--- config.mk ---
export PLATFORM = ihp-sg13g2
export DESIGN_NAME = exec_unit
export DESIGN_NICKNAME = d
export VERILOG_FILES = /design/src/rtl/exec_unit.sv
export SDC_FILE = /design/constraint.sdc
export NUM_CORES = 1
export LEC_CHECK = 0
export BUFFER_PORTS_ARGS = -buffer_cell sg13g2_buf_2
export CORE_ASPECT_RATIO = 1.2
export CORE_MARGIN = 25
export CORE_UTILIZATION = 60
export CTS_CLUSTER_DIAMETER = 30
export DETAILED_ROUTE_END_ITERATION = 8
export PLACE_DENSITY = 0.85
export SLEW_MARGIN = 20
export SYNTH_ARGS = -nofsm -noshare
export SYNTH_HDL_FRONTEND = slang
export SYNTH_SLANG_ARGS = --single-unit
export TNS_END_PERCENT = 20
--- constraint.sdc ---
create_clock -name clk -period 3.3 [get_ports clk]
set_input_delay 0.33 -clock clk [delete_from_list [all_inputs] [get_ports clk]]
set_output_delay 0.33 -clock clk [all_outputs]
set_load 0.03 [all_outputs]
--- src/rtl/exec_unit.sv ---
// exec_unit: small integer execution unit with single-cycle ALU/shift ops and
// iterative MULTU/DIVU into HI/LO. Define EXEC_UNIT_DIVU_EN to build the divider.
module exec_unit #(
  parameter int WIDTH = 32,
  parameter int SHW   = $clog2(WIDTH)
) (
  input  logic             clk,
  input  logic             reset,
  input  logic             in_valid,
  output logic             in_ready,
  input  logic [3:0]       op,
  input  logic [WIDTH-1:0] dataA,
  input  logic [WIDTH-1:0] dataB,
  input  logic [SHW-1:0]   shamt,
  output logic             out_valid,
  output logic [WIDTH-1:0] result,
  output logic             busy
);

  localparam int CW = $clog2(WIDTH);
  localparam logic [CW-1:0] LAST = CW'(WIDTH - 1);

  typedef enum logic [3:0] {
    OP_AND   = 4'd0,
    OP_OR    = 4'd1,
    OP_ADD   = 4'd2,
    OP_SUB   = 4'd3,
    OP_SLT   = 4'd4,
    OP_SLL   = 4'd5,
    OP_SRL   = 4'd6,
    OP_SRA   = 4'd7,
    OP_MULTU = 4'd8,
    OP_DIVU  = 4'd9,
    OP_MFHI  = 4'd10,
    OP_MFLO  = 4'd11
  } op_e;

  typedef enum logic [1:0] {
    IDLE,
    MUL
`ifdef EXEC_UNIT_DIVU_EN
    ,
    DIV
`endif
  } state_e;

  state_e           state, state_n;
  logic [WIDTH-1:0] hi, lo;
  logic [WIDTH-1:0] acc_hi;    // partial product high half / partial remainder
  logic [WIDTH-1:0] acc_lo;    // multiplier being consumed / dividend-then-quotient
  logic [WIDTH-1:0] opnd;      // multiplicand / divisor, frozen at accept
  logic [CW-1:0]    cnt;
  logic             accept;
  logic             start_mul;
  logic [WIDTH-1:0] alu_res;
  logic [WIDTH:0]   mul_sum;
  logic [WIDTH-1:0] mul_hi_n, mul_lo_n;

  assign in_ready  = (state == IDLE);
  assign busy      = (state != IDLE);
  assign accept    = in_valid && in_ready;
  assign start_mul = accept && (op == OP_MULTU);

`ifdef EXEC_UNIT_DIVU_EN
  logic             start_div;
  logic [WIDTH:0]   div_shift, div_diff;
  logic             div_ge;
  logic [WIDTH-1:0] div_rem_n, div_quo_n;

  assign start_div = accept && (op == OP_DIVU);

  // Restoring step: bring in the next dividend bit, subtract if it fits.
  // A zero divisor always "fits", giving all-ones quotient and remainder = dividend.
  assign div_shift = {acc_hi, acc_lo[WIDTH-1]};
  assign div_diff  = div_shift - {1'b0, opnd};
  assign div_ge    = (div_shift >= {1'b0, opnd});
  assign div_rem_n = div_ge ? div_diff[WIDTH-1:0] : div_shift[WIDTH-1:0];
  assign div_quo_n = {acc_lo[WIDTH-2:0], div_ge};
`endif

  // Shift-add step: add multiplicand on LSB of multiplier, then shift the pair right.
  assign mul_sum  = {1'b0, acc_hi} + {1'b0, (acc_lo[0] ? opnd : {WIDTH{1'b0}})};
  assign mul_hi_n = mul_sum[WIDTH:1];
  assign mul_lo_n = {mul_sum[0], acc_lo[WIDTH-1:1]};

  always_comb begin
    // NOTE: every always_comb output gets a default first so no path infers a latch.
    alu_res = '0;
    case (op)
      OP_AND:  alu_res = dataA & dataB;
      OP_OR:   alu_res = dataA | dataB;
      OP_ADD:  alu_res = dataA + dataB;
      OP_SUB:  alu_res = dataA - dataB;
      OP_SLT:  alu_res = {{(WIDTH-1){1'b0}}, ($signed(dataA) < $signed(dataB))};
      OP_SLL:  alu_res = dataB << shamt;
      OP_SRL:  alu_res = dataB >> shamt;
      OP_SRA:  alu_res = $signed(dataB) >>> shamt;
      OP_MFHI: alu_res = hi;
      OP_MFLO: alu_res = lo;
      default: alu_res = '0;
    endcase
  end

  always_comb begin
    state_n = state;
    case (state)
      IDLE: begin
        if (start_mul) state_n = MUL;
`ifdef EXEC_UNIT_DIVU_EN
        else if (start_div) state_n = DIV;
`endif
      end
      MUL: if (cnt == LAST) state_n = IDLE;
`ifdef EXEC_UNIT_DIVU_EN
      DIV: if (cnt == LAST) state_n = IDLE;
`endif
      default: state_n = IDLE;
    endcase
  end

  // NOTE: sequential state uses non-blocking assignments so every register
  // samples pre-edge values regardless of statement order.
  always_ff @(posedge clk or negedge reset) begin
    if (!reset) state <= IDLE;
    else        state <= state_n;
  end

  always_ff @(posedge clk or negedge reset) begin
    if (!reset) begin
      hi        <= '0;
      lo        <= '0;
      result    <= '0;
      out_valid <= 1'b0;
      // NOTE: the iteration registers are reset as well; they are few flops and
      // this keeps X out of the datapath even though IDLE reloads them.
      acc_hi    <= '0;
      acc_lo    <= '0;
      opnd      <= '0;
      cnt       <= '0;
    end else begin
      out_valid <= 1'b0;
      case (state)
        IDLE: begin
          if (accept) begin
            cnt <= '0;
            if (op == OP_MULTU) begin
              acc_hi <= '0;
              acc_lo <= dataB;
              opnd   <= dataA;
            end
`ifdef EXEC_UNIT_DIVU_EN
            else if (op == OP_DIVU) begin
              acc_hi <= '0;
              acc_lo <= dataA;
              opnd   <= dataB;
            end
`endif
            else begin
              result    <= alu_res;
              out_valid <= 1'b1;
            end
          end
        end
        MUL: begin
          acc_hi <= mul_hi_n;
          acc_lo <= mul_lo_n;
          cnt    <= cnt + CW'(1);
          if (cnt == LAST) begin
            hi        <= mul_hi_n;
            lo        <= mul_lo_n;
            result    <= mul_lo_n;
            out_valid <= 1'b1;
          end
        end
`ifdef EXEC_UNIT_DIVU_EN
        DIV: begin
          acc_hi <= div_rem_n;
          acc_lo <= div_quo_n;
          cnt    <= cnt + CW'(1);
          if (cnt == LAST) begin
            hi        <= div_rem_n;
            lo        <= div_quo_n;
            result    <= div_quo_n;
            out_valid <= 1'b1;
          end
        end
`endif
        default: ;
      endcase
    end
  end

endmodule

==> flow_metrics.env, run 1 <==
export IMPL_status="complete, but fails checks"
export IMPL_violations="fanout limit, setup timing"
export IMPL_fin_nets=2761
export IMPL_insertedDiodeCount=0
export IMPL_top_layer_used="Metal5"
export IMPL_p_comb_share_pct=26.8
export IMPL_numCtsBuffers=49
export IMPL_power_share_switching_pct=29.64
export IMPL_avgSynthCellArea_sq_um=12.79
export IMPL_internal_power_mw=6.444
export IMPL_fp_row_count=66
export IMPL_hold_class="in -> reg"
export IMPL_max_freq_mhz=297.8
export IMPL_yosys_warnings=1
export IMPL_gp_congestion=0.6446
export IMPL_max_vdd_ir_drop_uv=4447
export IMPL_synth_cell_type_count=33
export IMPL_core_area_sq_um=52330
export IMPL_slew_viol_final=0
export IMPL_wl_metal4_mm=13.24
export IMPL_cts_sinks=199
export IMPL_fin_crit_sh_pct=101.8
export IMPL_area_growth_pct=8.776
export IMPL_cts_tree="built"
export IMPL_htreeDepth=5
export IMPL_drc=0
export IMPL_dr_pass1_iters=5
export IMPL_crit_type="reg -> reg"
export IMPL_synth_common_cells="nand2_1 (323), buf_1 (281), o21ai_1 (275), nor2_1 (270), dfrbpq_1 (199)"
export IMPL_hpwl_mm=70.46
export IMPL_cts_buffer_depth=3
export IMPL_synth_nets=2568
export IMPL_fp_dieW_um=260.4
export IMPL_finalPower_mw=9.160
export IMPL_arrival_ps=3610
export IMPL_drt_iter0_markers=2201
export IMPL_ant_nets=0
export IMPL_synth_yosys_seq_area_share_pct=30.60
export IMPL_grt_pass1_wl_mm=132.0
export IMPL_wl_metal2_mm=38.28
export IMPL_setup_ws_ps=-58.36
export IMPL_drv_cap=0
export IMPL_synth_seq_cells=199
export IMPL_die_area_sq_um=78740
export IMPL_end_kind="flip-flop"
export IMPL_yosys_top_cells_area="dfrbpq_1 (31%), mux2_1 (9.9%), o21ai_1 (7.8%)"
export IMPL_grt_max_degree=17
export IMPL_route_metal3_wl_mm=36.42
export IMPL_ys_flop_type="dfrbpq_1"
export IMPL_power_density_nw_per_um2=264.3
export IMPL_antenna_found_initial=1
export IMPL_vias=20230
export IMPL_min_period_ps=3358
export IMPL_setup_viol=3
export IMPL_syn_area_sq_um=31860
export IMPL_finalHoldViolCount=0
export IMPL_track_usage_pct=14.23
export IMPL_yosysTopAreaCell="dfrbpq_1"
export IMPL_avgViaCountPerCell=7.522
export IMPL_final_util_pct=66.23
export IMPL_fp_dieH_um=302.4
export IMPL_start_util_pct=60.88
export IMPL_crit_fanout=5
export IMPL_drv_fanout=1
export IMPL_wirelength_mm=88.50
export IMPL_layout_drive_gt1_share_pct=7.249
export IMPL_clk_pin_slew_ps=30
export IMPL_insertion_delay_ps=390
export IMPL_tightest_slew_ps=582.4
export IMPL_synth_top_area_share_pct=30.60
export IMPL_gr_total_overflow=0
export IMPL_crit_required_ps=3560
export IMPL_p_switching_mw=2.715
export IMPL_grt_setup_unrepaired="true"
export IMPL_wl_per_cell_um=32.90
export IMPL_io_buffers=110
export IMPL_pwr_share_seq_pct=49.0
export IMPL_finalClockSkew_ps=10.55
export IMPL_leakage_nw=1307
export IMPL_cp_start_kind="flip-flop"
export IMPL_synth_cells=2492
export IMPL_fill_cells=2615
export IMPL_maxSlewHeadroom_pct=76.77
export IMPL_root_buffer="buf_8"
export IMPL_grt_pass1_vias=18260
export IMPL_synth_most_common_cell="nand2_1"
export IMPL_pin_count=111
export IMPL_postCtsHoldBufs=0
export IMPL_nWellTaps=0
export IMPL_clkPwrFrac_pct=24.2
## registers in the layout, indices dropped and copies added (netlist names)
register / flops
acc_hi: 32
acc_lo: 32
hi: 32
lo: 32
opnd: 32
result: 32
cnt: 5
out_valid: 1
state: 1
## power groups by stage
stage / clock (mW) / combinational (mW) / sequential (mW)
after floorplan: 0 / 1.74 / 4.34
after global placement: 0 / 2.26 / 4.45
after detailed placement: 0 / 2.33 / 4.48
after CTS: 2.20 / 2.39 / 4.46
after global routing: 2.30 / 2.66 / 4.54
final: 2.22 / 2.45 / 4.49
## per-stage QoR
step	hold WS, ps	setup TNS (ps)	setup slack (ps)	std cells	cell area (sq um)
finish	161.1	-117.3	-58.36	2690	34660
global route	127.4	-2697	-249.3	2690	34660
floorplan	262.6	0	271.6	2492	31860
detailed placement	280.1	-433.9	-91.13	2602	32810
CTS	120.5	0	0.8422	2687	34590
global placement	276.8	-1.822	-1.822	2602	32810
## cells by family after synthesis
kind of cell	share of synthesized area [%]
simple gates	24.95
compound gates	20.52
buf+inv	8.589
flops	30.60
mux	10.15
xor+xnor	5.194
## final timing paths
check / start / endpoint / slack [ps] / cells after the start
setup / recovery: acc_hi[1] / acc_hi[31] / -60 / 24
hold / removal: dataA[1] / opnd[1] / 160 / 3
setup reg to reg: acc_hi[1] / acc_hi[31] / -60 / 24
hold reg to reg: lo[20] / lo[20] / 290 / 2
max in group asynchronous: reset / opnd[29] / 1990 / 5
min in group asynchronous: reset / opnd[3] / 440 / 2
## cells in the final DEF (no fill, tap or decap), types with 7 or more instances in the layout
cell type	count
a21oi_1	173
inv_1	89
a21o_1	29
or2_1	32
nand2b_1	42
xor2_1	42
and2_1	75
buf_8	33
a21oi_2	8
buf_1	323
nor4_1	13
nand2_1	323
xnor2_1	72
dfrbpq_2	7
o21ai_1	275
a22oi_1	89
nand3b_1	9
buf_2	121
or3_1	9
a221oi_1	72
nor2b_1	27
nor2_1	270
nor3_1	55
and3_1	12
nand3_1	71
buf_16	16
nand4_1	21
dfrbpq_1	192
mux2_1	174
## timing repair
item,in CTS,in global routing
resized for setup,3,15
pin swaps,4,25
cloned,0,0
hold endpoints to repair,0,0
endpoints found under the setup margin,9,18
setup buffers,29,11
## routing by layer
metal | global-route usage (%) | up-vias
Metal1 | - | 9071
Metal2 | 35.38 | 9305
Metal3 | 20.71 | 1784
Metal4 | 2.477 | 74
Metal5 | 0.06517 | -
## final cells by class
| class | instances | area, sq um | area share, % |
|---|---|---|---|
| timing repair buffer | 447 | 3485 | 10.06 |
| clock inverter | 7 | 38.10 | 0.1099 |
| inverter | 82 | 446.3 | 1.288 |
| sequential | 199 | 9761 | 28.17 |
| multi-input combinational | 1906 | 19420 | 56.04 |
| clock buffer | 49 | 1504 | 4.340 |
## critical path, cell delays in order, from the launching register on
cell	delay (ps)
dfrbpq_2	200
a22oi_1	90
nand3_1	110
a221oi_1	200
nand2b_2	150
buf_2	80
a221oi_1	60
or3_1	200
a221oi_1	170
buf_2	130
a21oi_2	70
nor3_2	150
o21ai_1	160
o21ai_1	130
nand4_1	220
o21ai_1	140
a22oi_1	160
nor4_2	150
o21ai_1	100
buf_4	100
a21oi_2	110
a21oi_2	80
buf_2	100
a21oi_2	80
o21ai_1	80
Note: power is estimated with default switching activity, not from simulation.
==> inputs of run 2 (changes only) <==
--- a/config.mk
+++ b/config.mk
@@ -5,6 +5,7 @@
 export SDC_FILE = /design/constraint.sdc
 export NUM_CORES = 1
 export LEC_CHECK = 0
+export ABC_AREA = 1
 export BUFFER_PORTS_ARGS = -buffer_cell sg13g2_buf_2
 export CORE_ASPECT_RATIO = 1.2
 export CORE_MARGIN = 25
==> run 2 against run 1 <==
Effect of this change:
- the flow still finishes with violations (fanout limit, setup timing)
- clock-buffer cell count stayed put
- die area is 5.8% lower
- global-route usage is 0.12 points higher
==> flow_metrics.env, run 2 <==
export IMPL_r2r_cells=42
export IMPL_fp_dieH_um=293.4
export IMPL_setup_viol=14
export IMPL_worst_path_max_delay_cell="dfrbpq_2"
export IMPL_antenna_found_initial=0
export IMPL_yosysTopAreaCell="dfrbpq_1"
export IMPL_dpl_cell_area_sq_um=30780
export IMPL_hpwl_mm=67.74
export IMPL_ant_nets=0
export IMPL_vias=18980
export IMPL_cts_sinks=199
export IMPL_area_growth_pct=10.14
export IMPL_synthMuxAreaShare_pct=4.960
export IMPL_numCtsBuffers=49
export IMPL_path_buf_inv=3
export IMPL_setup_tns_ps=-2473
export IMPL_track_usage_pct=14.35
export IMPL_r2r_end="hi[29]"
export IMPL_reg2reg_from="acc_lo[0]"
export IMPL_violations="fanout limit, setup timing"
export IMPL_root_buffer="buf_8"
export IMPL_leakage_nw=1200
export IMPL_grt_max_degree=17
export IMPL_fin_nets=2801
export IMPL_hold_path_cell_count=3
export IMPL_synth_compound_area_share_pct=20.58
export IMPL_hp_start="dataA[26]"
export IMPL_layout_commonest_cell="nand2_1"
export IMPL_grt_pass1_wl_mm=123.3
export IMPL_wirelength_mm=82.93
export IMPL_synth_top_area_share_pct=32.90
export IMPL_synth_cell_type_count=34
export IMPL_fill_cells=2541
export IMPL_cts_buffer_depth=3
export IMPL_cp_start_kind="flip-flop"
export IMPL_finalHoldViolCount=0
export IMPL_finalClockSkew_ps=10.03
export IMPL_path_common_cell="nand2_2"
export IMPL_htreeDepth=5
export IMPL_insertedDiodeCount=0
export IMPL_postCtsHoldBufs=0
export IMPL_fp_dieW_um=252.9
export IMPL_clk_pin_slew_ps=40
export IMPL_drv_cap=0
export IMPL_synthSimpleGateAreaFrac_pct=28.71
export IMPL_place_ws_ps=-98.12
export IMPL_most_common_layout_cells="nand2_1 (389), inv_1 (330), a21oi_1 (266), buf_1 (255), o21ai_1 (247)"
export IMPL_slew_viol_final=0
export IMPL_synth_yosys_seq_area_share_pct=32.90
export IMPL_critPathMaxStageDelay_ps=220
export IMPL_syn_area_sq_um=29630
export IMPL_insertion_delay_ps=390
export IMPL_grt_setup_unrepaired="true"
export IMPL_max_freq_mhz=281.2
export IMPL_grt_pass1_vias=17300
export IMPL_finalPower_mw=9.595
export IMPL_fin_crit_sh_pct=107.8
export IMPL_setup_ws_ps=-256.5
export IMPL_drv_fanout=1
export IMPL_gp_congestion=0.6732
export IMPL_cts_tree="built"
export IMPL_start_util_pct=60.61
export IMPL_die_area_sq_um=74200
export IMPL_reg2reg_slack_ps=-260
export IMPL_drt_iter0_markers=2134
export IMPL_io_buffers=110
export IMPL_yosys_top_cells_area="dfrbpq_1 (33%), nand2_1 (9.7%), a21oi_1 (8.1%)"
export IMPL_tightest_slew_ps=636.5
export IMPL_gr_total_overflow=0
export IMPL_cp_top_family="simple AND/OR/NAND/NOR gates"
export IMPL_status="complete, but fails checks"
export IMPL_synth_seq_cells=199
export IMPL_layout_drive_gt1_share_pct=11.03
export IMPL_synth_xor_area_share_pct=1.764
export IMPL_stdcell_area_sq_um=32640
export IMPL_power_density_nw_per_um2=294.0
export IMPL_min_period_ps=3556
export IMPL_synth_common_cells="nand2_1 (394), inv_1 (324), a21oi_1 (266), o21ai_1 (247), nor2_1 (206)"
export IMPL_synth_cells=2476
export IMPL_crit_type="reg -> reg"
export IMPL_ys_flop_type="dfrbpq_1"
export IMPL_dr_pass1_iters=5
export IMPL_synth_nets=2552
export IMPL_end_kind="flip-flop"
export IMPL_avgViaCountPerCell=6.953
export IMPL_crit_required_ps=3560
export IMPL_final_util_pct=66.76
export IMPL_hold_class="in -> reg"
export IMPL_crit_fanout=7
export IMPL_yosys_warnings=1
export IMPL_synth_comb_area_leader="simple AND/OR/NAND/NOR gates"
export IMPL_wl_per_cell_um=30.38
export IMPL_drc=0
export IMPL_cp_depth=42
export IMPL_fp_row_count=64
export IMPL_pin_count=111
export IMPL_arrival_ps=3810
export IMPL_nWellTaps=0
export IMPL_max_vdd_ir_drop_uv=6685
export IMPL_maxSlewHeadroom_pct=74.62
export IMPL_core_area_sq_um=48890
export IMPL_critPathCapture="hi[29]"
export IMPL_synth_most_common_cell="nand2_1"
export IMPL_startpoint="acc_lo[0]"
export IMPL_avgSynthCellArea_sq_um=11.97
==> run 2: worst min path at each step <==
stage | slack (ps) | endpoint
after floorplan | 270 | acc_hi[20]
after global placement | 280 | lo[20]
after detailed placement | 280 | opnd[17]
after CTS | 130 | opnd[26]
after global routing | 130 | opnd[3]
final | 160 | opnd[26]
==> run 2: layer usage <==
| metal | global-route usage (%) | part of all wire, % | routed length, um |
|---|---|---|---|
| Metal5 | 0 | 0.72 | 598 |
| Metal4 | 4.416 | 17 | 14390 |
| Metal3 | 19.07 | 37 | 30970 |
| Metal2 | 36.38 | 45 | 36970 |
==> run 2: kinds of logic (layout without fill, tap and decap cells) <==
logic type	after synthesis	in the layout
compound gates	634	634
simple gates	1024	1024
flops	199	199
buf+inv	502	756
xor+xnor	36	36
mux	81	81
==> run 2: what timing repair did <==
action,CTS,global route
resized for setup,1,13
setup buffers,23,22
pin swaps,2,11
endpoints found under the setup margin,9,23
==> run 2: through the flow <==
stage / std cells / hold WS (ps)
finish: 2730 / 161.0
global route: 2730 / 129.4
floorplan: 2476 / 267.9
detailed placement: 2637 / 282.2
global placement: 2637 / 279.6
CTS: 2716 / 125.2
==> run 2: power breakdown <==
part	switching [mW]	total [mW]	internal, mW
combinational	1.81	2.73	0.921
clock	0.783	2.23	1.45
sequential	0.307	4.63	4.33
==> run 2: worst register-to-register path, delay by kind of cell, from the launching register on <==
family | cells | stage delay (ps)
simple gates | 35 | 2420
buf+inv | 3 | 320
xor+xnor | 2 | 260
flops | 1 | 220
compound gates | 2 | 210
==> run 2: cell type report <==
cell class / count / area, sq um / share of cell area [%]
Clock inverter: 7 / 38.10 / 0.1167
Inverter: 326 / 1780 / 5.454
Timing Repair Buffer: 374 / 2930 / 8.978
Sequential cell: 199 / 9751 / 29.88
Multi-Input combinational cell: 1775 / 16630 / 50.97
Clock buffer: 49 / 1504 / 4.609
==> inputs of run 3 (changes only) <==
--- a/config.mk
+++ b/config.mk
@@ -6,7 +6,7 @@
 export NUM_CORES = 1
 export LEC_CHECK = 0
 export ABC_AREA = 1
-export BUFFER_PORTS_ARGS = -buffer_cell sg13g2_buf_2
+export BUFFER_PORTS_ARGS = -buffer_cell sg13g2_buf_4
 export CORE_ASPECT_RATIO = 1.2
 export CORE_MARGIN = 25
 export CORE_UTILIZATION = 60
==> run 3 against run 2 <==
Effect of this change:
- the run still ends with fanout limit, setup timing unresolved
- die area unchanged
- core utilization increased by 1.9 points
- routed wire length increased by 2.0%
- design area increased by 2.9%
- combinational power increased by 9.5%
- global-route usage increased by 0.33 points
- critical endpoint is now hi[25]
==> flow_metrics.env, run 3 (synthesis gave the netlist of run 2 again) <==
export IMPL_grt_most_used_layer="Metal2"
export IMPL_grt_pass1_wl_mm=125.9
export IMPL_crit_fanout=6
export IMPL_wl_per_cell_um=30.50
export IMPL_cts_sinks=199
export IMPL_core_area_sq_um=48890
export IMPL_ant_nets=0
export IMPL_drt_iter0_markers=2171
export IMPL_p_comb_share_pct=30.2
export IMPL_grt_setup_unrepaired="true"
export IMPL_grt_pass1_vias=17570
export IMPL_crit_required_ps=3570
export IMPL_slew_viol_final=0
export IMPL_htreeDepth=5
export IMPL_use_metal2_pct=37.58
export IMPL_finalClockSkew_ps=9.142
export IMPL_numCtsBuffers=49
export IMPL_die_area_sq_um=74200
export IMPL_wirelength_mm=84.61
export IMPL_max_freq_mhz=282.6
export IMPL_max_vdd_ir_drop_uv=6459
export IMPL_area_growth_pct=13.35
export IMPL_min_period_ps=3538
export IMPL_avgViaCountPerCell=6.919
export IMPL_grt_max_degree=17
export IMPL_arrival_ps=3800
export IMPL_pin_count=111
export IMPL_hold_class="in -> reg"
export IMPL_tightest_slew_ps=643.9
export IMPL_internal_power_mw=6.885
export IMPL_violations="fanout limit, setup timing"
export IMPL_layout_commonest_cell="nand2_1"
export IMPL_crit_type="reg -> reg"
export IMPL_maxSlewHeadroom_pct=74.32
export IMPL_most_common_layout_cells="nand2_1 (389), inv_1 (330), buf_1 (296), a21oi_1 (265), o21ai_1 (247)"
export IMPL_end_kind="flip-flop"
export IMPL_cp_start_kind="flip-flop"
export IMPL_cts_tree="built"
export IMPL_start_util_pct=60.61
export IMPL_io_buffers=110
export IMPL_finalHoldViolCount=0
export IMPL_power_share_switching_pct=30.25
export IMPL_grtUsagemetal4_pct=4.801
export IMPL_p_switching_mw=2.987
export IMPL_critPathMaxStageDelay_ps=200
export IMPL_drc=0
export IMPL_fp_row_count=64
export IMPL_fin_nets=2845
export IMPL_setup_viol=14
export IMPL_worst_path_max_delay_cell="dfrbpq_2"
export IMPL_insertedDiodeCount=0
export IMPL_status="complete, but fails checks"
export IMPL_gp_congestion=0.7216
export IMPL_dr_pass1_iters=5
export IMPL_insertion_delay_ps=390
export IMPL_place_ws_ps=-181.6
export IMPL_nWellTaps=0
export IMPL_clkPwrFrac_pct=22.7
export IMPL_clk_pin_slew_ps=30
export IMPL_fp_dieH_um=293.4
export IMPL_pwr_share_seq_pct=47.1
export IMPL_vias=19190
export IMPL_power_density_nw_per_um2=293.9
export IMPL_hpwl_mm=67.42
export IMPL_drv_cap=0
export IMPL_gr_total_overflow=0
export IMPL_path_common_cell="nand2_2"
export IMPL_layout_drive_gt1_share_pct=11.03
export IMPL_stdcell_count=2774
export IMPL_postCtsHoldBufs=0
export IMPL_grt_use_metal3_pct=18.85
export IMPL_drv_fanout=1
export IMPL_fin_crit_sh_pct=107.2
export IMPL_placed_cells=2631
export IMPL_cts_buffer_depth=3
export IMPL_root_buffer="buf_8"
export IMPL_antenna_found_initial=0
export IMPL_fp_dieW_um=252.9
export IMPL_leakage_nw=1158
export IMPL_track_usage_pct=14.67
export IMPL_setup_ws_ps=-238.0
export IMPL_setup_tns_ps=-2062
-- run 3: repair_timing --
action / CTS / global route
setup buffers: 101 / 22
gates resized for setup: 4 / 14
endpoints found under the setup margin: 12 / 29
pin swaps: 3 / 13
-- run 3: cell type report --
class | count | area, sq um
clock buffers | 49 | 1504
multi-input cells | 1775 | 16640
repair buffers | 418 | 3874
flip-flops and latches | 199 | 9752
fillers | 2478 | 15300
clock inverters | 7 | 38.10
inverters | 326 | 1780
-- run 3: worst paths after layout --
path                         endpoint       from  depth (start not counted)  slack, ps
setup / recovery               hi[25]  acc_lo[0]                         37       -240
hold / removal               opnd[15]  dataA[15]                          3        140
setup reg to reg               hi[25]  acc_lo[0]                         37       -240
hold reg to reg                hi[29]     hi[29]                          2        290
max in group asynchronous     opnd[6]      reset                          5       2150
min in group asynchronous  acc_lo[21]      reset                          2        310
-- run 3: stage by stage --
stage	hold WS (ps)	total power, mW	util, %	area (sq um)
floorplan	267.9	6.357	-	29630
global placement	279.5	7.271	64.11	31340
detailed placement	282.4	7.371	64.11	31340
CTS	104.1	9.815	68.79	33630
global route	107.1	10.33	68.71	33590
finish	138.5	9.873	68.71	33590
-- run 3: power by group through the flow --
stage          Clock (mW)  Sequential [mW]  Combinational [mW]
3_3_place_gp            0             4.65                2.62
3_5_place_dp            0             4.66                2.71
6_report             2.24             4.65                2.99
5_1_grt              2.36             4.70                3.27
2_1_floorplan           0             4.72                1.64
4_1_cts              2.24             4.64                2.93
-- run 3: worst max-delay path: cells and delay by family (launching register included) --
| family | cells | cell delay (ps) |
|---|---|---|
| compound gates | 6 | 720 |
| mux | 1 | 120 |
| buf+inv | 7 | 620 |
| flops | 1 | 200 |
| simple gates | 23 | 1750 |
-- run 3: routing by layer --
layer | vias to the layer above | part of all wire, % | wire (um)
Metal1 | 8880 | - | -
Metal5 | - | 0.73 | 616
Metal4 | 81 | 18 | 15240
Metal2 | 8652 | 45 | 37910
Metal3 | 1581 | 36 | 30840
